The PDK used here is IHP SG13G2 with a modified .lib file: the timing, capacitance and power values were changed, while the .lef, .gds and wire RC files are unchanged. All results below are for the modified .lib, and differ from what the original PDK gives.

File: config.mk
export PLATFORM = ihp-sg13g2
export DESIGN_NAME = rr_pkt_arbiter
export DESIGN_NICKNAME = d
export VERILOG_FILES = /design/src/rtl/rr_arb_pkg.sv /design/src/rtl/rr_pkt_arbiter_elastic_stage.sv /design/src/rtl/rr_pkt_arbiter.sv
export SDC_FILE = /design/constraint.sdc
export NUM_CORES = 1
export LEC_CHECK = 0
export BUFFER_PORTS_ARGS = -buffer_cell sg13g2_buf_2
export CORE_ASPECT_RATIO = 0.7
export CORE_MARGIN = 17
export CORE_UTILIZATION = 43
export DETAILED_ROUTE_END_ITERATION = 10
export GPL_TIMING_DRIVEN = 0
export HOLD_SLACK_MARGIN = 0.02
export LIB_FILES = /design/modified/sg13g2_stdcell_typ_1p20V_25C.lib
export PLACE_DENSITY_LB_ADDON = 0.12
export REMOVE_ABC_BUFFERS = 1
export SYNTH_ARGS = -nofsm -noshare
export SYNTH_HDL_FRONTEND = slang
export SYNTH_HIERARCHICAL = 1
export SYNTH_SLANG_ARGS = --single-unit
File: constraint.sdc
create_clock -name clk -period 1.57 [get_ports clk]
set_clock_uncertainty 0.2 [all_clocks]
set_input_delay 0 -clock clk [delete_from_list [all_inputs] [get_ports clk]]
set_output_delay 0 -clock clk [all_outputs]
set_load 0.01 [all_outputs]
File: src/rtl/rr_arb_pkg.sv
// rr_arb_pkg
//   Shared definitions for the round-robin packet arbiter:
//   - arb_state_e : arbiter FSM encoding (ST_IDLE, ST_LOCK)
//   - id_width()  : requester index width, max(1, clog2(n))
//   - DEF_NUM_REQ / DEF_DATA_W : default requester count and beat width
package rr_arb_pkg;

    typedef enum logic [0:0] {
        ST_IDLE = 1'b0,
        ST_LOCK = 1'b1
    } arb_state_e;

    localparam int DEF_NUM_REQ = 4;
    localparam int DEF_DATA_W  = 8;

    // A single requester still needs a 1-bit id field
    function automatic int id_width(input int n);
        if (n <= 1) begin
            return 1;
        end else begin
            return $clog2(n);
        end
    endfunction

endpackage

File: src/rtl/rr_pkt_arbiter_elastic_stage.sv
// elastic_stage
//   One-entry full-bandwidth ready/valid register slice. A full entry that
//   drains in a cycle can be refilled in that same cycle.
// Ports
//   clk, reset_n        clock, async active-low reset
//   in_srdy / in_rrdy   upstream valid / ready (in_rrdy = !full | out_rrdy)
//   in_data             payload captured on an accepted beat
//   out_srdy / out_rrdy downstream valid (= full) / ready
//   out_data            registered payload
module elastic_stage
    import rr_arb_pkg::*;
#(
    parameter int W = 11
) (
    input  logic         clk,
    input  logic         reset_n,
    input  logic         in_srdy,
    input  logic [W-1:0] in_data,
    output logic         in_rrdy,
    output logic         out_srdy,
    output logic [W-1:0] out_data,
    input  logic         out_rrdy
);

    logic         full_r;
    logic [W-1:0] data_r;
    logic         accept_s;

    assign in_rrdy  = !full_r | out_rrdy;
    assign accept_s = in_srdy & in_rrdy;
    assign out_srdy = full_r;
    assign out_data = data_r;

    // Occupancy flag and payload register; payload holds while not accepting
    always_ff @(posedge clk or negedge reset_n) begin
        if (!reset_n) begin
            full_r <= 1'b0;
            data_r <= {W{1'b0}};
        end else begin
            if (accept_s) begin
                full_r <= 1'b1;
                data_r <= in_data;
            end else if (out_rrdy) begin
                full_r <= 1'b0;
                data_r <= data_r;
            end else begin
                full_r <= full_r;
                data_r <= data_r;
            end
        end
    end

endmodule

File: src/rtl/rr_pkt_arbiter.sv
// rr_pkt_arbiter
//   Round-robin arbiter merging NUM_REQ ready/valid requesters onto one
//   registered output channel. A packet (beats up to and including in_last)
//   keeps the grant until its last beat, so packets never interleave.
// Ports
//   clk, reset_n  clock, async active-low reset
//   in_srdy       per-requester beat valid            [NUM_REQ]
//   in_data       requester i data at [i*DATA_W +: DATA_W]
//   in_last       per-requester last-beat flag        [NUM_REQ]
//   in_rrdy       per-requester ready, one-hot or zero [NUM_REQ]
//   out_srdy      output beat valid
//   out_data      output beat data                    [DATA_W]
//   out_last      output beat ends packet
//   out_id        source requester index              [ID_W]
//   out_rrdy      downstream ready
module rr_pkt_arbiter
    import rr_arb_pkg::*;
#(
    parameter int NUM_REQ = DEF_NUM_REQ,
    parameter int DATA_W  = DEF_DATA_W,
    parameter int ID_W    = id_width(NUM_REQ)
) (
    input  logic                      clk,
    input  logic                      reset_n,
    input  logic [NUM_REQ-1:0]        in_srdy,
    input  logic [NUM_REQ*DATA_W-1:0] in_data,
    input  logic [NUM_REQ-1:0]        in_last,
    output logic [NUM_REQ-1:0]        in_rrdy,
    output logic                      out_srdy,
    output logic [DATA_W-1:0]         out_data,
    output logic                      out_last,
    output logic [ID_W-1:0]           out_id,
    input  logic                      out_rrdy
);

    localparam int PAY_W = DATA_W + 1 + ID_W;

    arb_state_e        state_r;
    logic [ID_W-1:0]   ptr_r;
    logic [ID_W-1:0]   lock_id_r;

    logic              grant_valid_s;
    logic              grant_hold_s;
    logic [ID_W-1:0]   grant_id_s;
    logic [DATA_W-1:0] mux_data_s;
    logic              mux_last_s;
    logic              stage_rdy_s;
    logic              accept_s;
    logic [PAY_W-1:0]  stage_in_s;
    logic [PAY_W-1:0]  stage_out_s;

    // Index following v, wrapping to zero after the last requester
    function automatic logic [ID_W-1:0] wrap_inc(input logic [ID_W-1:0] v);
        if (int'(v) >= NUM_REQ - 1) begin
            return {ID_W{1'b0}};
        end else begin
            return v + ID_W'(1'b1);
        end
    endfunction

    // Rotating priority encoder: scan from ptr upward with wrap, or follow the lock
    always_comb begin
        int idx_v;
        grant_valid_s = 1'b0;
        grant_hold_s  = 1'b0;
        grant_id_s    = {ID_W{1'b0}};
        idx_v         = 0;
        if (state_r == ST_LOCK) begin
            // The lock owns the channel even while its source is idle
            grant_hold_s  = 1'b1;
            grant_id_s    = lock_id_r;
            grant_valid_s = in_srdy[lock_id_r];
        end else begin
            for (int k = 0; k < NUM_REQ; k++) begin
                idx_v = int'(ptr_r) + k;
                if (idx_v >= NUM_REQ) begin
                    idx_v = idx_v - NUM_REQ;
                end else begin
                    idx_v = idx_v;
                end
                if (!grant_valid_s && in_srdy[idx_v]) begin
                    grant_valid_s = 1'b1;
                    grant_hold_s  = 1'b1;
                    grant_id_s    = ID_W'(idx_v);
                end else begin
                    grant_valid_s = grant_valid_s;
                end
            end
        end
    end

    // Data/last mux of the granted requester and one-hot ready back to it
    always_comb begin
        mux_data_s = {DATA_W{1'b0}};
        mux_last_s = 1'b0;
        in_rrdy    = {NUM_REQ{1'b0}};
        for (int i = 0; i < NUM_REQ; i++) begin
            if (grant_id_s == ID_W'(i)) begin
                mux_data_s = in_data[i*DATA_W +: DATA_W];
                mux_last_s = in_last[i];
            end else begin
                mux_data_s = mux_data_s;
            end
        end
        if (grant_hold_s) begin
            in_rrdy[grant_id_s] = stage_rdy_s;
        end else begin
            in_rrdy = {NUM_REQ{1'b0}};
        end
    end

    assign accept_s   = grant_valid_s & stage_rdy_s;
    assign stage_in_s = {mux_last_s, grant_id_s, mux_data_s};

    // Arbiter FSM: pointer advances past the winner only on a packet's last beat
    always_ff @(posedge clk or negedge reset_n) begin
        if (!reset_n) begin
            state_r   <= ST_IDLE;
            ptr_r     <= {ID_W{1'b0}};
            lock_id_r <= {ID_W{1'b0}};
        end else begin
            case (state_r)
                ST_IDLE: begin
                    if (accept_s && mux_last_s) begin
                        ptr_r <= wrap_inc(grant_id_s);
                    end else if (accept_s) begin
                        lock_id_r <= grant_id_s;
                        state_r   <= ST_LOCK;
                    end else begin
                        state_r <= ST_IDLE;
                    end
                end
                ST_LOCK: begin
                    if (accept_s && mux_last_s) begin
                        ptr_r   <= wrap_inc(lock_id_r);
                        state_r <= ST_IDLE;
                    end else begin
                        state_r <= ST_LOCK;
                    end
                end
                default: begin
                    state_r   <= ST_IDLE;
                    ptr_r     <= {ID_W{1'b0}};
                    lock_id_r <= {ID_W{1'b0}};
                end
            endcase
        end
    end

    elastic_stage #(
        .W(PAY_W)
    ) u_stage (
        .clk      (clk),
        .reset_n  (reset_n),
        .in_srdy  (grant_valid_s),
        .in_data  (stage_in_s),
        .in_rrdy  (stage_rdy_s),
        .out_srdy (out_srdy),
        .out_data (stage_out_s),
        .out_rrdy (out_rrdy)
    );

    assign out_data = stage_out_s[DATA_W-1:0];
    assign out_id   = stage_out_s[DATA_W +: ID_W];
    assign out_last = stage_out_s[PAY_W-1];

endmodule
File: ihp-sg13g2_excerpts/config.mk
# From ihp-sg13g2/config.mk (excerpt)
# The design's config.mk overrides what is set with ?=.
export DONT_USE_CELLS += \
sg13g2_lgcp_1 \
sg13g2_sighold \
sg13g2_slgcp_1 \
sg13g2_dfrbp_2
export IO_PLACER_V ?= Metal2
export IO_PLACER_H ?= Metal3
export CORE_MARGIN ?= 17.5
export PLACE_DENSITY ?= 0.65
export MIN_ROUTING_LAYER    ?= Metal2
export MAX_ROUTING_LAYER    ?= Metal5
File: ihp-sg13g2_excerpts/tech.lef
# From ihp-sg13g2/lef/sg13g2_tech.lef (excerpt)
LAYER Metal2
  TYPE ROUTING ;
  DIRECTION VERTICAL ;
  PITCH 0.48 ;
  WIDTH 0.20 ;
END Metal2
LAYER Metal3
  TYPE ROUTING ;
  DIRECTION HORIZONTAL ;
  PITCH 0.42 ;
  WIDTH 0.20 ;
END Metal3
LAYER Metal4
  TYPE ROUTING ;
  DIRECTION VERTICAL ;
  PITCH 0.48 ;
  WIDTH 0.20 ;
END Metal4
LAYER Metal5
  TYPE ROUTING ;
  DIRECTION HORIZONTAL ;
  PITCH 0.42 ;
  WIDTH 0.20 ;
END Metal5
# From ihp-sg13g2/lef/sg13g2_stdcell.lef (excerpt)
SITE CoreSite
  CLASS CORE ;
  SIZE 0.48 BY 3.78 ;
END CoreSite
File: ihp-sg13g2_excerpts/setRC.tcl
# From ihp-sg13g2/setRC.tcl (excerpt)
# Resistance in kohm and capacitance in pF, per um of wire. Final timing uses extracted values instead.
set_layer_rc -layer Metal2 -resistance 2.53519E-03 -capacitance 1.69121E-04
set_layer_rc -layer Metal3 -resistance 1.54329E-03 -capacitance 1.82832E-04
set_layer_rc -layer Metal4 -resistance 6.31424E-04 -capacitance 1.66454E-04
set_layer_rc -layer Metal5 -resistance 6.84051E-04 -capacitance 8.57431E-05
set_wire_rc -signal -resistance 2.07259E-03 -capacitance 1.73072E-04
set_wire_rc -clock -resistance 2.48603E-03 -capacitance 1.44812E-04
File: ihp-sg13g2_excerpts/modified/cells.lib
/* modified .lib (not the original values) */
/* Excerpt of the modified library that the flow read. Cells: for some kinds of gate, the type with
   the most instances after synthesis (run 1). Some cells of the worst setup path after synthesis
   (run 1) are included. Some of that path's arcs have their delay table, with only the index points
   near the path's slews and loads. Further tables are examples, with their first few index points
   only. Other cells, attributes and tables are omitted. */
/* /design/modified/sg13g2_stdcell_typ_1p20V_25C.lib (modified) */
library (sg13g2_stdcell_typ_1p20V_25C) {
  delay_model : table_lookup;
  capacitive_load_unit (1,pf);
  leakage_power_unit : "1pW";
  time_unit : "1ns";
  voltage_unit : "1V";
  nom_voltage : 1.2;
  power_lut_template (POWER_7x7ds1) {
    variable_1 : input_transition_time;
    variable_2 : total_output_net_capacitance;
  }
  lu_table_template (TIMING_DELAY_7x7ds1) {
    variable_1 : input_net_transition;
    variable_2 : total_output_net_capacitance;
  }
  power_lut_template (passive_POWER_7x1ds1) {
    variable_1 : input_transition_time;
  }
  cell (sg13g2_a21oi_1) {
    area : 9.072;
    cell_leakage_power : 120.201;
    pin (Y) {
      direction : "output";
      function : "!((A1*A2)+B1)";
      max_capacitance : 0.3;
      timing () {
        related_pin : "A1";
        timing_sense : negative_unate;
        timing_type : combinational;
        cell_rise (TIMING_DELAY_7x7ds1) {
          index_1 ("0.0186, 0.0966");
          index_2 ("0.001, 0.0234");
          values ( \
            "0.0286152, 0.109009", \
            "0.0443152, 0.128809" \
          );
        }
      }
    }
    pin (A1) {
      direction : "input";
      capacitance : 0.00289336;
    }
    pin (A2) {
      direction : "input";
      capacitance : 0.00292751;
    }
    pin (B1) {
      direction : "input";
      capacitance : 0.00276316;
    }
  }
  cell (sg13g2_and2_1) {
    area : 9.072;
    cell_leakage_power : 302.742;
    pin (X) {
      direction : "output";
      function : "(A*B)";
      max_capacitance : 0.3;
      timing () {
        related_pin : "A";
        timing_sense : positive_unate;
        timing_type : combinational;
        cell_rise (TIMING_DELAY_7x7ds1) {
          index_1 ("0.0186, 0.0966");
          index_2 ("0.001, 0.0234, 0.039");
          values ( \
            "0.0358006, 0.0729443, 0.0965439", \
            "0.0531831, 0.0908523, 0.114411" \
          );
        }
      }
    }
    pin (A) {
      direction : "input";
      capacitance : 0.00177979;
    }
    pin (B) {
      direction : "input";
      capacitance : 0.00177528;
    }
  }
  cell (sg13g2_buf_16) {
    area : 45.36;
    pin (X) {
      direction : "output";
      function : "A";
      max_capacitance : 4.8;
      timing () {
        related_pin : "A";
        timing_sense : positive_unate;
        timing_type : combinational;
        cell_rise (TIMING_DELAY_7x7ds1) {
          index_1 ("0.0186, 0.0966");
          index_2 ("0.001, 0.3744");
          values ( \
            "0.0296639, 0.0688693", \
            "0.0496133, 0.0894513" \
          );
        }
      }
    }
    pin (A) {
      direction : "input";
      capacitance : 0.0173909;
    }
  }
  cell (sg13g2_buf_8) {
    area : 23.5872;
    cell_leakage_power : 1122.16;
    pin (X) {
      direction : "output";
      function : "A";
      max_capacitance : 2.4;
    }
    pin (A) {
      direction : "input";
      capacitance : 0.0087371;
    }
  }
  cell (sg13g2_dfrbpq_1) {
    area : 48.9888;
    cell_leakage_power : 918.929;
    pin (Q) {
      direction : "output";
      function : "IQ";
      max_capacitance : 0.3;
      timing () {
        related_pin : "CLK";
        timing_sense : non_unate;
        timing_type : rising_edge;
        cell_rise (TIMING_DELAY_7x7ds1) {
          index_1 ("0.0186, 0.0966, 0.174");
          index_2 ("0.001, 0.0234");
          values ( \
            "0.142244, 0.201616", \
            "0.176434, 0.236329", \
            "0.199792, 0.259578" \
          );
        }
      }
    }
    pin (CLK) {
      direction : "input";
      capacitance : 0.00276968;
      internal_power () {
        rise_power (passive_POWER_7x1ds1) {
          index_1 ("0.0186, 0.0966, 0.174");
          values ( \
            "0.0153551, 0.0148181, 0.0148548" \
          );
        }
      }
    }
    pin (D) {
      direction : "input";
      capacitance : 0.00141962;
    }
    pin (RESET_B) {
      direction : "input";
      capacitance : 0.00508666;
    }
    ff (IQ,IQN) {
      clear : "RESET_B'";
      clocked_on : "CLK";
      next_state : "D";
    }
  }
  cell (sg13g2_inv_1) {
    area : 5.4432;
    cell_leakage_power : 131.047;
    pin (Y) {
      direction : "output";
      function : "!(A)";
      max_capacitance : 0.3;
    }
    pin (A) {
      direction : "input";
      capacitance : 0.00252336;
    }
  }
  cell (sg13g2_inv_8) {
    area : 18.144;
    pin (Y) {
      direction : "output";
      function : "!(A)";
      max_capacitance : 2.4;
      timing () {
        related_pin : "A";
        timing_sense : negative_unate;
        timing_type : combinational;
        cell_rise (TIMING_DELAY_7x7ds1) {
          index_1 ("0.0186, 0.0966, 0.174");
          index_2 ("0.001, 0.1872");
          values ( \
            "0.0109422, 0.0567007", \
            "0.0201332, 0.0851", \
            "0.0245242, 0.107644" \
          );
        }
      }
    }
    pin (A) {
      direction : "input";
      capacitance : 0.0197566;
    }
  }
  cell (sg13g2_mux2_1) {
    area : 18.144;
    cell_leakage_power : 524.702;
    pin (X) {
      direction : "output";
      function : "(!S*A0)+(S*A1)";
      max_capacitance : 0.3;
      timing () {
        related_pin : "A0";
        timing_sense : positive_unate;
        timing_type : combinational;
        cell_fall (TIMING_DELAY_7x7ds1) {
          index_1 ("0.0186, 0.0966");
          index_2 ("0.001, 0.0234");
          values ( \
            "0.0826076, 0.145874", \
            "0.109466, 0.173658" \
          );
        }
      }
      internal_power () {
        related_pin : "S";
        rise_power (POWER_7x7ds1) {
          index_1 ("0.0186, 0.0966");
          index_2 ("0.001, 0.0234, 0.039");
          values ( \
            "0.00744295, 0.00775504, 0.00777759", \
            "0.00736805, 0.00766432, 0.00771221" \
          );
        }
      }
    }
    pin (A0) {
      direction : "input";
      capacitance : 0.00272494;
    }
    pin (A1) {
      direction : "input";
      capacitance : 0.00282692;
    }
    pin (S) {
      direction : "input";
      capacitance : 0.0049493;
    }
  }
  cell (sg13g2_nand3_1) {
    area : 9.072;
    pin (Y) {
      direction : "output";
      function : "!(A*B*C)";
      max_capacitance : 0.3;
      timing () {
        related_pin : "B";
        timing_sense : negative_unate;
        timing_type : combinational;
        cell_fall (TIMING_DELAY_7x7ds1) {
          index_1 ("0.0186, 0.0966");
          index_2 ("0.001, 0.0234");
          values ( \
            "0.0458507, 0.162233", \
            "0.0681988, 0.191836" \
          );
        }
      }
    }
    pin (A) {
      direction : "input";
      capacitance : 0.0025342;
    }
    pin (B) {
      direction : "input";
      capacitance : 0.00264835;
    }
    pin (C) {
      direction : "input";
      capacitance : 0.00262167;
    }
  }
  cell (sg13g2_nand3b_1) {
    area : 12.7008;
    cell_leakage_power : 178.917;
    pin (Y) {
      direction : "output";
      function : "!(!A_N*B*C)";
      max_capacitance : 0.3;
    }
    pin (A_N) {
      direction : "input";
      capacitance : 0.00195585;
    }
    pin (B) {
      direction : "input";
      capacitance : 0.00261632;
    }
    pin (C) {
      direction : "input";
      capacitance : 0.00263106;
    }
  }
  cell (sg13g2_nor2_1) {
    area : 7.2576;
    cell_leakage_power : 100.337;
    pin (Y) {
      direction : "output";
      function : "!(A+B)";
      max_capacitance : 0.3;
    }
    pin (A) {
      direction : "input";
      capacitance : 0.00240214;
    }
    pin (B) {
      direction : "input";
      capacitance : 0.00230606;
    }
  }
  cell (sg13g2_nor3_2) {
    area : 16.3296;
    pin (Y) {
      direction : "output";
      function : "!(A+B+C)";
      max_capacitance : 0.6;
      timing () {
        related_pin : "C";
        timing_sense : negative_unate;
        timing_type : combinational;
        cell_rise (TIMING_DELAY_7x7ds1) {
          index_1 ("0.0186, 0.0966");
          index_2 ("0.001, 0.0468");
          values ( \
            "0.0236119, 0.129298", \
            "0.035459, 0.144248" \
          );
        }
      }
    }
    pin (A) {
      direction : "input";
      capacitance : 0.00455016;
    }
    pin (B) {
      direction : "input";
      capacitance : 0.00454392;
    }
    pin (C) {
      direction : "input";
      capacitance : 0.00440176;
    }
  }
  cell (sg13g2_o21ai_1) {
    area : 9.072;
    cell_leakage_power : 138.038;
    pin (Y) {
      direction : "output";
      function : "!((A1+A2)*B1)";
      max_capacitance : 0.3;
      timing () {
        related_pin : "A1";
        timing_sense : negative_unate;
        timing_type : combinational;
        cell_rise (TIMING_DELAY_7x7ds1) {
          index_1 ("0.0186, 0.0966");
          index_2 ("0.001, 0.0234, 0.039");
          values ( \
            "0.0581521, 0.194555, 0.287956", \
            "0.082953, 0.222748, 0.316395" \
          );
        }
      }
      internal_power () {
        related_pin : "B1";
        rise_power (POWER_7x7ds1) {
          index_1 ("0.0186, 0.0966");
          index_2 ("0.001, 0.0234, 0.039");
          values ( \
            "0.00212315, 0.002767, 0.00275744", \
            "0.00193088, 0.00247109, 0.00251995" \
          );
        }
      }
    }
    pin (A1) {
      direction : "input";
      capacitance : 0.00232637;
    }
    pin (A2) {
      direction : "input";
      capacitance : 0.00230501;
    }
    pin (B1) {
      direction : "input";
      capacitance : 0.00221464;
    }
  }
  cell (sg13g2_or2_1) {
    area : 9.072;
    cell_leakage_power : 133.278;
    pin (X) {
      direction : "output";
      function : "(A+B)";
      max_capacitance : 0.3;
      timing () {
        related_pin : "A";
        timing_sense : positive_unate;
        timing_type : combinational;
        cell_rise (TIMING_DELAY_7x7ds1) {
          index_1 ("0.0186, 0.0966, 0.174");
          index_2 ("0.001, 0.0234, 0.039");
          values ( \
            "0.0450934, 0.0978728, 0.132619", \
            "0.0748243, 0.128022, 0.162811", \
            "0.0939976, 0.147891, 0.182647" \
          );
        }
      }
    }
    pin (A) {
      direction : "input";
      capacitance : 0.00222187;
    }
    pin (B) {
      direction : "input";
      capacitance : 0.00206741;
    }
  }
}
# results with the modified .lib
After elaboration in Yosys (flattened, before gate mapping)
Index checks and enable logic that the tools add are counted.

Add/subtract/negate cells: 9. Mux-type cells: 61. Bitwise gates (word level): 5. Reduce and logical (&&, ||, !) cells: 13. Equal/unequal tests: 5. Order comparisons: 13.

Operators with widths (count): 2-to-1 mux 32 bit (8); less-than comparator 32 x 4 -> 1 bit, second input constant (4); 2-to-1 mux 8 bit (4); 2-to-1 mux 1 bit (31); 2-to-1 mux 2 bit (9); subtractor 3 x 3 -> 4 bit, second input constant (3); binary-select mux 1 bit (select 2 bit) (5); greater-or-equal comparator 3 bit, second input constant (3); adder 2 x 2 -> 3 bit, second input constant (2); less-than comparator 2 x 3 -> 1 bit, second input constant (2); logical AND 1 bit (5); adder 2 x 1 -> 2 bit, second input constant (2); bitwise AND 4 bit (1); equality test 2 bit, second input constant (2); greater-or-equal comparator 2 bit, second input constant (2); logical NOT 1 bit (4); 2-to-1 mux 4 bit (1); one-hot mux 2 bit (2 select lines) (1); subtractor 2 x 3 -> 4 bit, second input constant (1); adder 2 x 1 -> 3 bit, second input constant (1); greater-or-equal comparator 2 x 3 -> 1 bit, second input constant (1); AND reduction 3 bit (1); demux 1 bit (select 2 bit) (1); equality test 2 x 1 -> 1 bit, second input constant (1); other kinds (10) (11).

Flip-flop bits (word level): 17. Logic and storage cells: 111. Output and inout bits: 16. Input port bits: 43.

Logic depth before layout (Yosys ltp)
Gate-level depths: netlist (run 1).

Depth in word-level cells: 28. Mapped depth: 10. Depth with buffers taken out: 8.

Modules after synthesis
Netlist (run 1), hierarchy kept.

By module, submodules not included: rr_pkt_arbiter (cells an instance 111, area each 1602.0 µm², times used 1); elastic_stage (cells an instance 27, area each 847.3 µm², times used 1).

Worst setup path before layout (run 1)
No wires, ideal clock.

Path type: register to register. Start point: register ptr_r[1]. End point: register u_stage.data_r[6] (netlist: u_stage/out_data[6]). Slack: 445 ps. Arrival: 814 ps. Cell stages (with the launch flop): 11. Data required time: 1260 ps. Clock period less this slack: 1125 ps. Buffers on the path: 2. Path through: dfrbpq_1 > nand2b_1 > nand3_1 > nor3_2 > nor2_2 > buf_8 > inv_8 > buf_16 > mux2_1 > mux2_1 > mux2_2.

Cells in the longest elaborated chain, start to end: 25.

Ends and longest elaborated chain: start, declared (line rr_pkt_arbiter.sv:39) `logic [ID_W-1:0] ptr_r;`; start signal, assigned (line rr_pkt_arbiter.sv:119) `ptr_r <= {ID_W{1'b0}};`; start signal, assigned (line rr_pkt_arbiter.sv:125) `ptr_r <= wrap_inc(grant_id_s);`; start signal, assigned (line rr_pkt_arbiter.sv:135) `ptr_r <= wrap_inc(lock_id_r);`; subtractor 2 x 3 -> 4 bit / greater-or-equal comparator 2 x 3 -> 1 bit (equally long branches) (line rr_pkt_arbiter.sv:77, rr_pkt_arbiter.sv:76); 2-to-1 mux 32 bit (line rr_pkt_arbiter.sv:76) `if (idx_v >= NUM_REQ) begin`; 2-to-1 mux 32 bit (line rr_pkt_arbiter.sv:68) `if (state_r == ST_LOCK) begin`; binary-select mux 1 bit (select 2 bit) (line rr_pkt_arbiter.sv:81) `if (!grant_valid_s && in_srdy[idx_v]) begin`; 2-to-1 mux 1 bit (implied by the code) (2 in a row) (line rr_pkt_arbiter.sv:81); 2-to-1 mux 1 bit (line rr_pkt_arbiter.sv:81); 2-to-1 mux 1 bit (line rr_pkt_arbiter.sv:68); logical NOT 1 bit (line rr_pkt_arbiter.sv:81); (+8 left out); logical AND 1 bit (line rr_pkt_arbiter.sv:81); 2-to-1 mux 2 bit (*) (line rr_pkt_arbiter.sv:81); 2-to-1 mux 2 bit (*) (line rr_pkt_arbiter.sv:68); net grant_id_s[1] (line rr_pkt_arbiter.sv:44) `logic [ID_W-1:0] grant_id_s;`; logical NOT 2 bit (line rr_pkt_arbiter.sv:98) `if (grant_id_s == ID_W'(i)) begin`; 2-to-1 mux 8 bit (3 in a row) (line rr_pkt_arbiter.sv:98); 2-to-1 mux 8 bit (*) (line rr_pkt_arbiter.sv:98); net mux_data_s[6] (line rr_pkt_arbiter.sv:45) `logic [DATA_W-1:0] mux_data_s;`; end signal, assigned (line rr_pkt_arbiter_elastic_stage.sv:42) `data_r <= in_data;`; end signal, assigned (line rr_pkt_arbiter_elastic_stage.sv:45) `data_r <= data_r;`; end signal, assigned (line rr_pkt_arbiter_elastic_stage.sv:48) `data_r <= data_r;`; end, declared (line rr_pkt_arbiter_elastic_stage.sv:26) `logic [W-1:0] data_r;`.

Mark *: on every way through the listed nets, which the timed path passes. The rest lies on a longest branch. The select of a mux whose other input is x is not followed. A chain may end at the register's enable or synchronous reset.

Final worst setup path (run 1)
Start point: register ptr_r[1]. End point: register u_stage.data_r[4] (netlist: u_stage/out_data[4]).

Cells in the longest elaborated chain, start to end: 25.

Ends and longest elaborated chain (line): subtractor 2 x 3 -> 4 bit / greater-or-equal comparator 2 x 3 -> 1 bit (equally long branches) (rr_pkt_arbiter.sv:77, rr_pkt_arbiter.sv:76); 2-to-1 mux 32 bit (rr_pkt_arbiter.sv:76); 2-to-1 mux 32 bit (rr_pkt_arbiter.sv:68); binary-select mux 1 bit (select 2 bit) (rr_pkt_arbiter.sv:81); 2-to-1 mux 1 bit (implied by the code) (2 in a row) (rr_pkt_arbiter.sv:81); 2-to-1 mux 1 bit (rr_pkt_arbiter.sv:81); 2-to-1 mux 1 bit (rr_pkt_arbiter.sv:68); logical NOT 1 bit (rr_pkt_arbiter.sv:81); (+7 left out); logical NOT 1 bit (rr_pkt_arbiter.sv:81); logical AND 1 bit (rr_pkt_arbiter.sv:81); 2-to-1 mux 2 bit (*) (rr_pkt_arbiter.sv:81); 2-to-1 mux 2 bit (*) (rr_pkt_arbiter.sv:68); logical NOT 2 bit (rr_pkt_arbiter.sv:98); 2-to-1 mux 8 bit (3 in a row) (rr_pkt_arbiter.sv:98); 2-to-1 mux 8 bit (*) (rr_pkt_arbiter.sv:98); net mux_data_s[4] (rr_pkt_arbiter.sv:45).

Marked as above.

Use of the excerpt's cells after synthesis (run 1)
Cells by type: mux2_1 (count 24, area of all instances 435.5 µm²); dfrbpq_1 (count 17, area of all instances 832.8 µm²); o21ai_1 (count 9, area of all instances 81.6 µm²); nor2_1 (count 7, area of all instances 50.8 µm²); inv_1 (count 7, area of all instances 38.1 µm²); a21oi_1 (count 6, area of all instances 54.4 µm²); nand3b_1 (count 3, area of all instances 38.1 µm²); and2_1 (count 3, area of all instances 27.2 µm²); nand3_1 (count 3, area of all instances 27.2 µm²); buf_8 (count 2, area of all instances 47.2 µm²); nor3_2 (count 2, area of all instances 32.7 µm²); or2_1 (count 2, area of all instances 18.1 µm²); buf_16 (count 1, area of all instances 45.4 µm²); inv_8 (count 1, area of all instances 18.1 µm²); types not in the excerpt (20) (count 51, area of all instances 702.0 µm²); total (count 138, area of all instances 2449.3 µm²).

Worst setup path after synthesis (run 1), arc by arc
No wires, ideal clock.

Path type: register to register. Clock arrival at the launching flip-flop: 0.0000 ns.

Arcs: dfrbpq_1 (pins CLK to Q, transitions rise to rise, slew at the input 0.0000 ns, load 0.0174 pF, arc delay 0.1774 ns, arrival at the output 0.1774 ns); nand2b_1 (pins A_N to Y, transitions rise to rise, slew at the input 0.0729 ns, load 0.0045 pF, arc delay 0.0737 ns, arrival at the output 0.2511 ns); nand3_1 (pins B to Y, transitions rise to fall, slew at the input 0.0282 ns, load 0.0064 pF, arc delay 0.0771 ns, arrival at the output 0.3282 ns); nor3_2 (pins C to Y, transitions fall to rise, slew at the input 0.0669 ns, load 0.0093 pF, arc delay 0.0505 ns, arrival at the output 0.3788 ns); nor2_2 (pins A to Y, transitions rise to fall, slew at the input 0.0513 ns, load 0.0086 pF, arc delay 0.0233 ns, arrival at the output 0.4021 ns); buf_8 (pins A to X, transitions fall to fall, slew at the input 0.0156 ns, load 0.0534 pF, arc delay 0.0424 ns, arrival at the output 0.4445 ns); inv_8 (pins A to Y, transitions fall to rise, slew at the input 0.0187 ns, load 0.0426 pF, arc delay 0.0212 ns, arrival at the output 0.4657 ns); buf_16 (pins A to X, transitions rise to rise, slew at the input 0.0195 ns, load 0.0376 pF, arc delay 0.0338 ns, arrival at the output 0.4994 ns); mux2_1 (pins S to X, transitions rise to fall, slew at the input 0.0124 ns, load 0.0027 pF, arc delay 0.1198 ns, arrival at the output 0.6192 ns); mux2_1 (pins A0 to X, transitions fall to fall, slew at the input 0.0288 ns, load 0.0027 pF, arc delay 0.0909 ns, arrival at the output 0.7101 ns); mux2_2 (pins A0 to X, transitions fall to fall, slew at the input 0.0294 ns, load 0.0014 pF, arc delay 0.1044 ns, arrival at the output 0.8144 ns).

Arrival: 0.8144 ns. Data required time: 1.2598 ns. Slack: 0.4453 ns.

# results with the modified .lib
==> out/results.ini, run 1 <==
[placed_design]
place_area_sq_mm=0.002923
gp_congestion=0.5233
port_buffers=58
dp.cells=200
dp_hpwl_microns=5139

[yosys]
yosysSeqAreaShare_pct=34.00
muxShareOfSynthArea_pct=29.93
yosys.area_share.simple_pct=17.48
yosys_warnings=4
synth_seq_cells=17
synth_comb_area_leader=multiplexers
syn-cell-area_sq_mm=0.002449
netlist_instances=138
synth_compound_area_share_pct=11.18
synth_ff_type=dfrbpq_1
ys_types=34
synth_area_per_cell_sq_um=17.75
synth_xor_xnor_area_share_pct=0

[flow_run]
maxCapViolCount=0

[clock_network]
insertion_delay_ns=0.09
cts_root_buffer=buf_4
cts_buffers=5
cts_tree=done
htree_levels=2
clk_pin_slew_ns=0.02
cts_sinks=17
clock_path_buffers=2

[sta]
hold_viol=0
tightest_slew_ns=0.1375
slew_headroom_pct=94.51
slew_viol_final=0
period_share_pct=94.51
timing.fmax_ghz=0.6739
finalSetupViolCount=0
period_minus_slack_ns=1.484
rsz0062_at_grt=no
drv_fanout=0

[run_status]
status=finished clean

[die]
pin_count=59
start_util_pct=45.12
tap_cells=0
die_x_microns=124.2
dieHeight_microns=97.15
rows=16
die_area_sq_mm=0.01207
core_sq_mm=0.005429

[drt]
wl_metal2_microns=3994
vias_per_cell=5.899
vias=1457
drtIter0Drc=93
route.metal4.wl_microns=202
wl_metal3_microns=2541
dr.pass1.iters=4
wire_per_inst_microns=27.28
ant_nets=0
highest-signal-layer=Metal4
wl_microns=6739
drc=0

[worst_setup_path]
critPathCaptureType=flop
worst-setup-path-type=reg -> reg
arrival_ns=1.27
setup.worst_path.start_class=flop
max_stage_delay_ns=0.20
cp_top_family=buffers and inverters
path_common_cell=mux2_1
cp_num_buf_inv=4
slowest_stage=dlygate4sd3_1
worstPathMaxFanout=8
cp_data_required_time_ns=1.36
crit_chain=nand2b_1, nand3_1, nor3_2, nor2_2, buf_2, inv_8, buf_1, mux2_1, dlygate4sd3_1, mux2_1, mux2_1

[worst_hold_path]
min-delay-path-class=in -> reg

[cells_and_area]
n_antenna_cell=0
drive_gt1_share_pct=36.03
fin_cells=247
final_cell_mix=buf_2 (62), dlygate4sd3_1 (38), mux2_1 (24)
final_net_count=289
design_area_sq_mm=0.003654
areaGrowthSynthToFinish_pct=49.19
layout_commonest_cell=buf_2

[global_routing]
grt_antenna_before_repair=0
grt_max_degree=9
grt_pass1_vias=1534
grt-ovfl-total=0
grt_use_total_pct=7.833
grt_first_pass_wirelength_microns=10450

[power]
p_per_area_mw_per_mm2=935.4
p_leak_nw=215.5
total_power_mw=3.418
peakVddDrop_mv=7.629

==> per-layer routing <==
metal / up-vias / global-route usage [%]
Metal1: 737 / -
Metal2: 679 / 22.08
Metal3: 41 / 10.70
Metal4: 0 / 0.3259
Metal5: - / 0
==> area by class of cell <==
cell class	count	area, sq um
Inverter	8	56.25
Clock buffer	8	99.79
Sequential cell	17	834.6
Multi-Input combinational cell	107	1435
Timing Repair Buffer	107	1228
Fill cell	240	1774
==> worst reg2reg max path, delay by kind of cell, from the launching register on <==
kind,cells,stage delay [ns]
DFF,1,0.19
buffers and inverters,4,0.38
muxes,3,0.33
and+or+nand+nor,4,0.27
==> registers in the layout, summed over array words and instances, names as in the netlist <==
name / count
u_stage/out_data: 11
lock_id_r: 2
ptr_r: 2
state_r: 1
u_stage/out_srdy: 1
==> stage by stage <==
stage	hold WS [ns]	setup TNS [ns]	setup slack [ns]	util (%)
floorplan	-0.1117	0	0.1739	-
global placement	-0.007295	-0.8005	-0.1094	52.51
detailed placement	-0.06287	0	0.1308	53.84
CTS	0.02005	0	0.01163	67.11
global route	0.02757	0	0.01010	67.31
finish	0.02111	0	0.08617	67.31
==> kinds of logic (layout without fill, tap and decap cells) <==
group                  after synthesis  count (layout)
AND/OR/NAND/NOR                     43              43
AO/OA/AOI/OAI                       26              26
buffers and inverters               14             123
multiplexers                        38              38
flip-flops                          17              17
==> where the power goes <==
group | total, mW | switching [mW] | internal, mW
Combinational | 1.77 | 0.703 | 1.07
Sequential | 1.34 | 0.104 | 1.24
Clock | 0.308 | 0.103 | 0.204
==> synthesized netlist by cell type, types with 2 or more instances <==
master / number / share of area, %
a21o_1: 4 / 2.1
a21oi_1: 6 / 2.2
a221oi_1: 2 / 1.2
a22oi_1: 4 / 1.8
and2_1: 3 / 1.1
and3_1: 2 / 1.0
buf_2: 2 / 0.74
buf_8: 2 / 1.9
dfrbpq_1: 17 / 34
inv_1: 7 / 1.6
mux2_1: 24 / 18
mux2_2: 13 / 11
nand2_1: 2 / 0.59
nand2b_1: 3 / 1.1
nand3_1: 3 / 1.1
nand3b_1: 3 / 1.6
nor2_1: 7 / 2.1
nor2b_1: 5 / 1.9
nor3_1: 3 / 1.1
nor3_2: 2 / 1.3
nor4_1: 2 / 0.89
o21ai_1: 9 / 3.3
or2_1: 2 / 0.74
==> timing repair <==
item	4_1_cts	5_1_grt
hold endpoints to repair	30	0
endpoints found under the setup margin	0	2
setup buffers	0	1
resized for setup	0	2
hold buffers	38	0
==> final timing paths <==
kind	start	endpoint	slack (ns)	depth (start not counted)
max	ptr_r[1]$_DFFE_PN0P_	u_stage/out_data[4]$_DFFE_PN0P_	0.09	11
min	in_data[6]	u_stage/out_data[6]$_DFFE_PN0P_	0.02	4
max reg2reg	ptr_r[1]$_DFFE_PN0P_	u_stage/out_data[4]$_DFFE_PN0P_	0.09	11
min reg2reg	u_stage/out_data[8]$_DFFE_PN0P_	u_stage/out_data[8]$_DFFE_PN0P_	0.08	1
max in group asynchronous	reset_n	u_stage/out_data[6]$_DFFE_PN0P_	0.98	3
min in group asynchronous	reset_n	u_stage/out_data[8]$_DFFE_PN0P_	0.03	2
Note: power is estimated with default switching activity, not from simulation.
==> run 2: changes to the inputs <==
RECOVER_POWER = 100   (was default)
# results with the modified .lib
==> out/results.ini, run 2 (synthesis results as in run 1) <==
[global_routing]
grt_use_total_pct=7.833
grt_pass1_vias=1534
grt_antenna_before_repair=0
grt_max_degree=9
grt-ovfl-total=0
grt_first_pass_wirelength_microns=10450

[drt]
ant_nets=0
drc=0
wire_per_inst_microns=27.23
vias_per_cell=6.020
vias=1487
wl_microns=6726
dr.pass1.iters=4
drtIter0Drc=108

[die]
tap_cells=0
die_x_microns=124.2
start_util_pct=45.12
dieHeight_microns=97.15
core_sq_mm=0.005429
rows=16
pin_count=59
die_area_sq_mm=0.01207

[sta]
period_share_pct=94.76
finalSetupViolCount=0
tightest_slew_ns=0.1392
fin_ws_ns=0.08222
drv_fanout=0
timing.fmax_ghz=0.6721
hold_viol=0
rsz0062_at_grt=no
whs_ns=0.02206
fin_setup_tns_ns=0
period_minus_slack_ns=1.488
slew_viol_final=0
slew_headroom_pct=94.45

[cells_and_area]
largest_reg_flops=11
n_antenna_cell=0
n_fill_cell=252
fin_cells=247
design_area_sq_mm=0.003623
final_cell_mix=buf_2 (47), dlygate4sd3_1 (38), buf_1 (25)
drive_gt1_share_pct=29.55
final_net_count=289
fin_util_pct=66.74
layout_commonest_cell=buf_2
areaGrowthSynthToFinish_pct=47.93

[clock_network]
htree_levels=2
cts_root_buffer=buf_4
cts_tree=done
cts_sinks=17
insertion_delay_ns=0.09
cts_buffers=5
clk_pin_slew_ns=0.02
clock_path_buffers=2

[worst_setup_path]
path_common_cell=mux2_1
setup.worst_path.start_class=flop
worst-setup-path-type=reg -> reg
crit_chain=nand2b_1, nand3_1, nor3_2, nor2_2, buf_2, inv_8, buf_1, mux2_1, dlygate4sd3_1, mux2_1, mux2_1
worstPathMaxFanout=8
max_stage_delay_ns=0.20
cp_data_required_time_ns=1.36
critPathCaptureType=flop
arrival_ns=1.27
slowest_stage=dlygate4sd3_1

[power]
seqPwrFrac_pct=39.8
p_int_mw=2.463
pwr-share-clk_pct=9.1
p_leak_nw=214.1
switching_share_pct=26.81
pwr-share-comb_pct=51.1
total_power_mw=3.366
peakVddDrop_mv=7.087
p_switching_uw=902.3
p_per_area_mw_per_mm2=928.9

[placed_design]
dp_hpwl_microns=5139
port_buffers=58
place_area_sq_mm=0.002923
dp.cells=200
pre_cts_slack_ns=0.1308
gp_congestion=0.5233

[worst_hold_path]
min-delay-path-class=in -> reg

[flow_run]
maxCapViolCount=0

[run_status]
status=finished clean

-- run 2: timing repair --
action                                 4_1_cts  5_1_grt
setup endpoints to repair                    0        2
setup buffers                                0        1
endpoints found under the hold margin       30        0
gates resized for setup                      0        2
hold buffers                                38        0
-- run 2: path summary, 6_finish.rpt --
path	start	to	slack (ns)	depth (start not counted)
max	ptr_r[1]$_DFFE_PN0P_	u_stage/out_data[4]$_DFFE_PN0P_	0.08	11
min reg2reg	u_stage/out_data[4]$_DFFE_PN0P_	u_stage/out_data[4]$_DFFE_PN0P_	0.08	1
min	in_data[6]	u_stage/out_data[6]$_DFFE_PN0P_	0.02	4
min in group asynchronous	reset_n	u_stage/out_data[8]$_DFFE_PN0P_	0.05	2
max in group asynchronous	reset_n	u_stage/out_data[6]$_DFFE_PN0P_	0.97	3
max reg2reg	ptr_r[1]$_DFFE_PN0P_	u_stage/out_data[4]$_DFFE_PN0P_	0.08	11
-- run 2: final cells by class --
class	count	area, sq um	share of cell area, %
clock buffer	8	99.79	2.754
multi-input combinational	107	1432	39.51
timing repair buffer	107	1201	33.15
inverter	8	56.25	1.552
sequential	17	834.6	23.03
-- run 2: metal layers --
metal,track usage (%),wire length [microns],vias up,part of all wire (%)
Metal4,0.3259,217,2,3.2
Metal1,-,-,735,-
Metal3,10.70,2526,52,38
Metal5,0,0,-,0
Metal2,22.08,3982,698,59
-- run 2: worst max-delay path, delay by kind of cell, from the launching register on --
| kind | cells | cell delay, ns |
|---|---|---|
| buffers and inverters | 4 | 0.39 |
| flip-flops | 1 | 0.19 |
| AND/OR/NAND/NOR | 4 | 0.27 |
| multiplexers | 3 | 0.33 |
-- run 2: power groups by stage --
stage	clock network, mW	registers, mW	logic, mW
finish	0.307	1.34	1.72
global route	0.335	1.36	1.85
CTS	0.315	1.34	1.74
detailed placement	0	1.34	1.45
global placement	0	1.33	1.33
floorplan	0	1.34	0.911
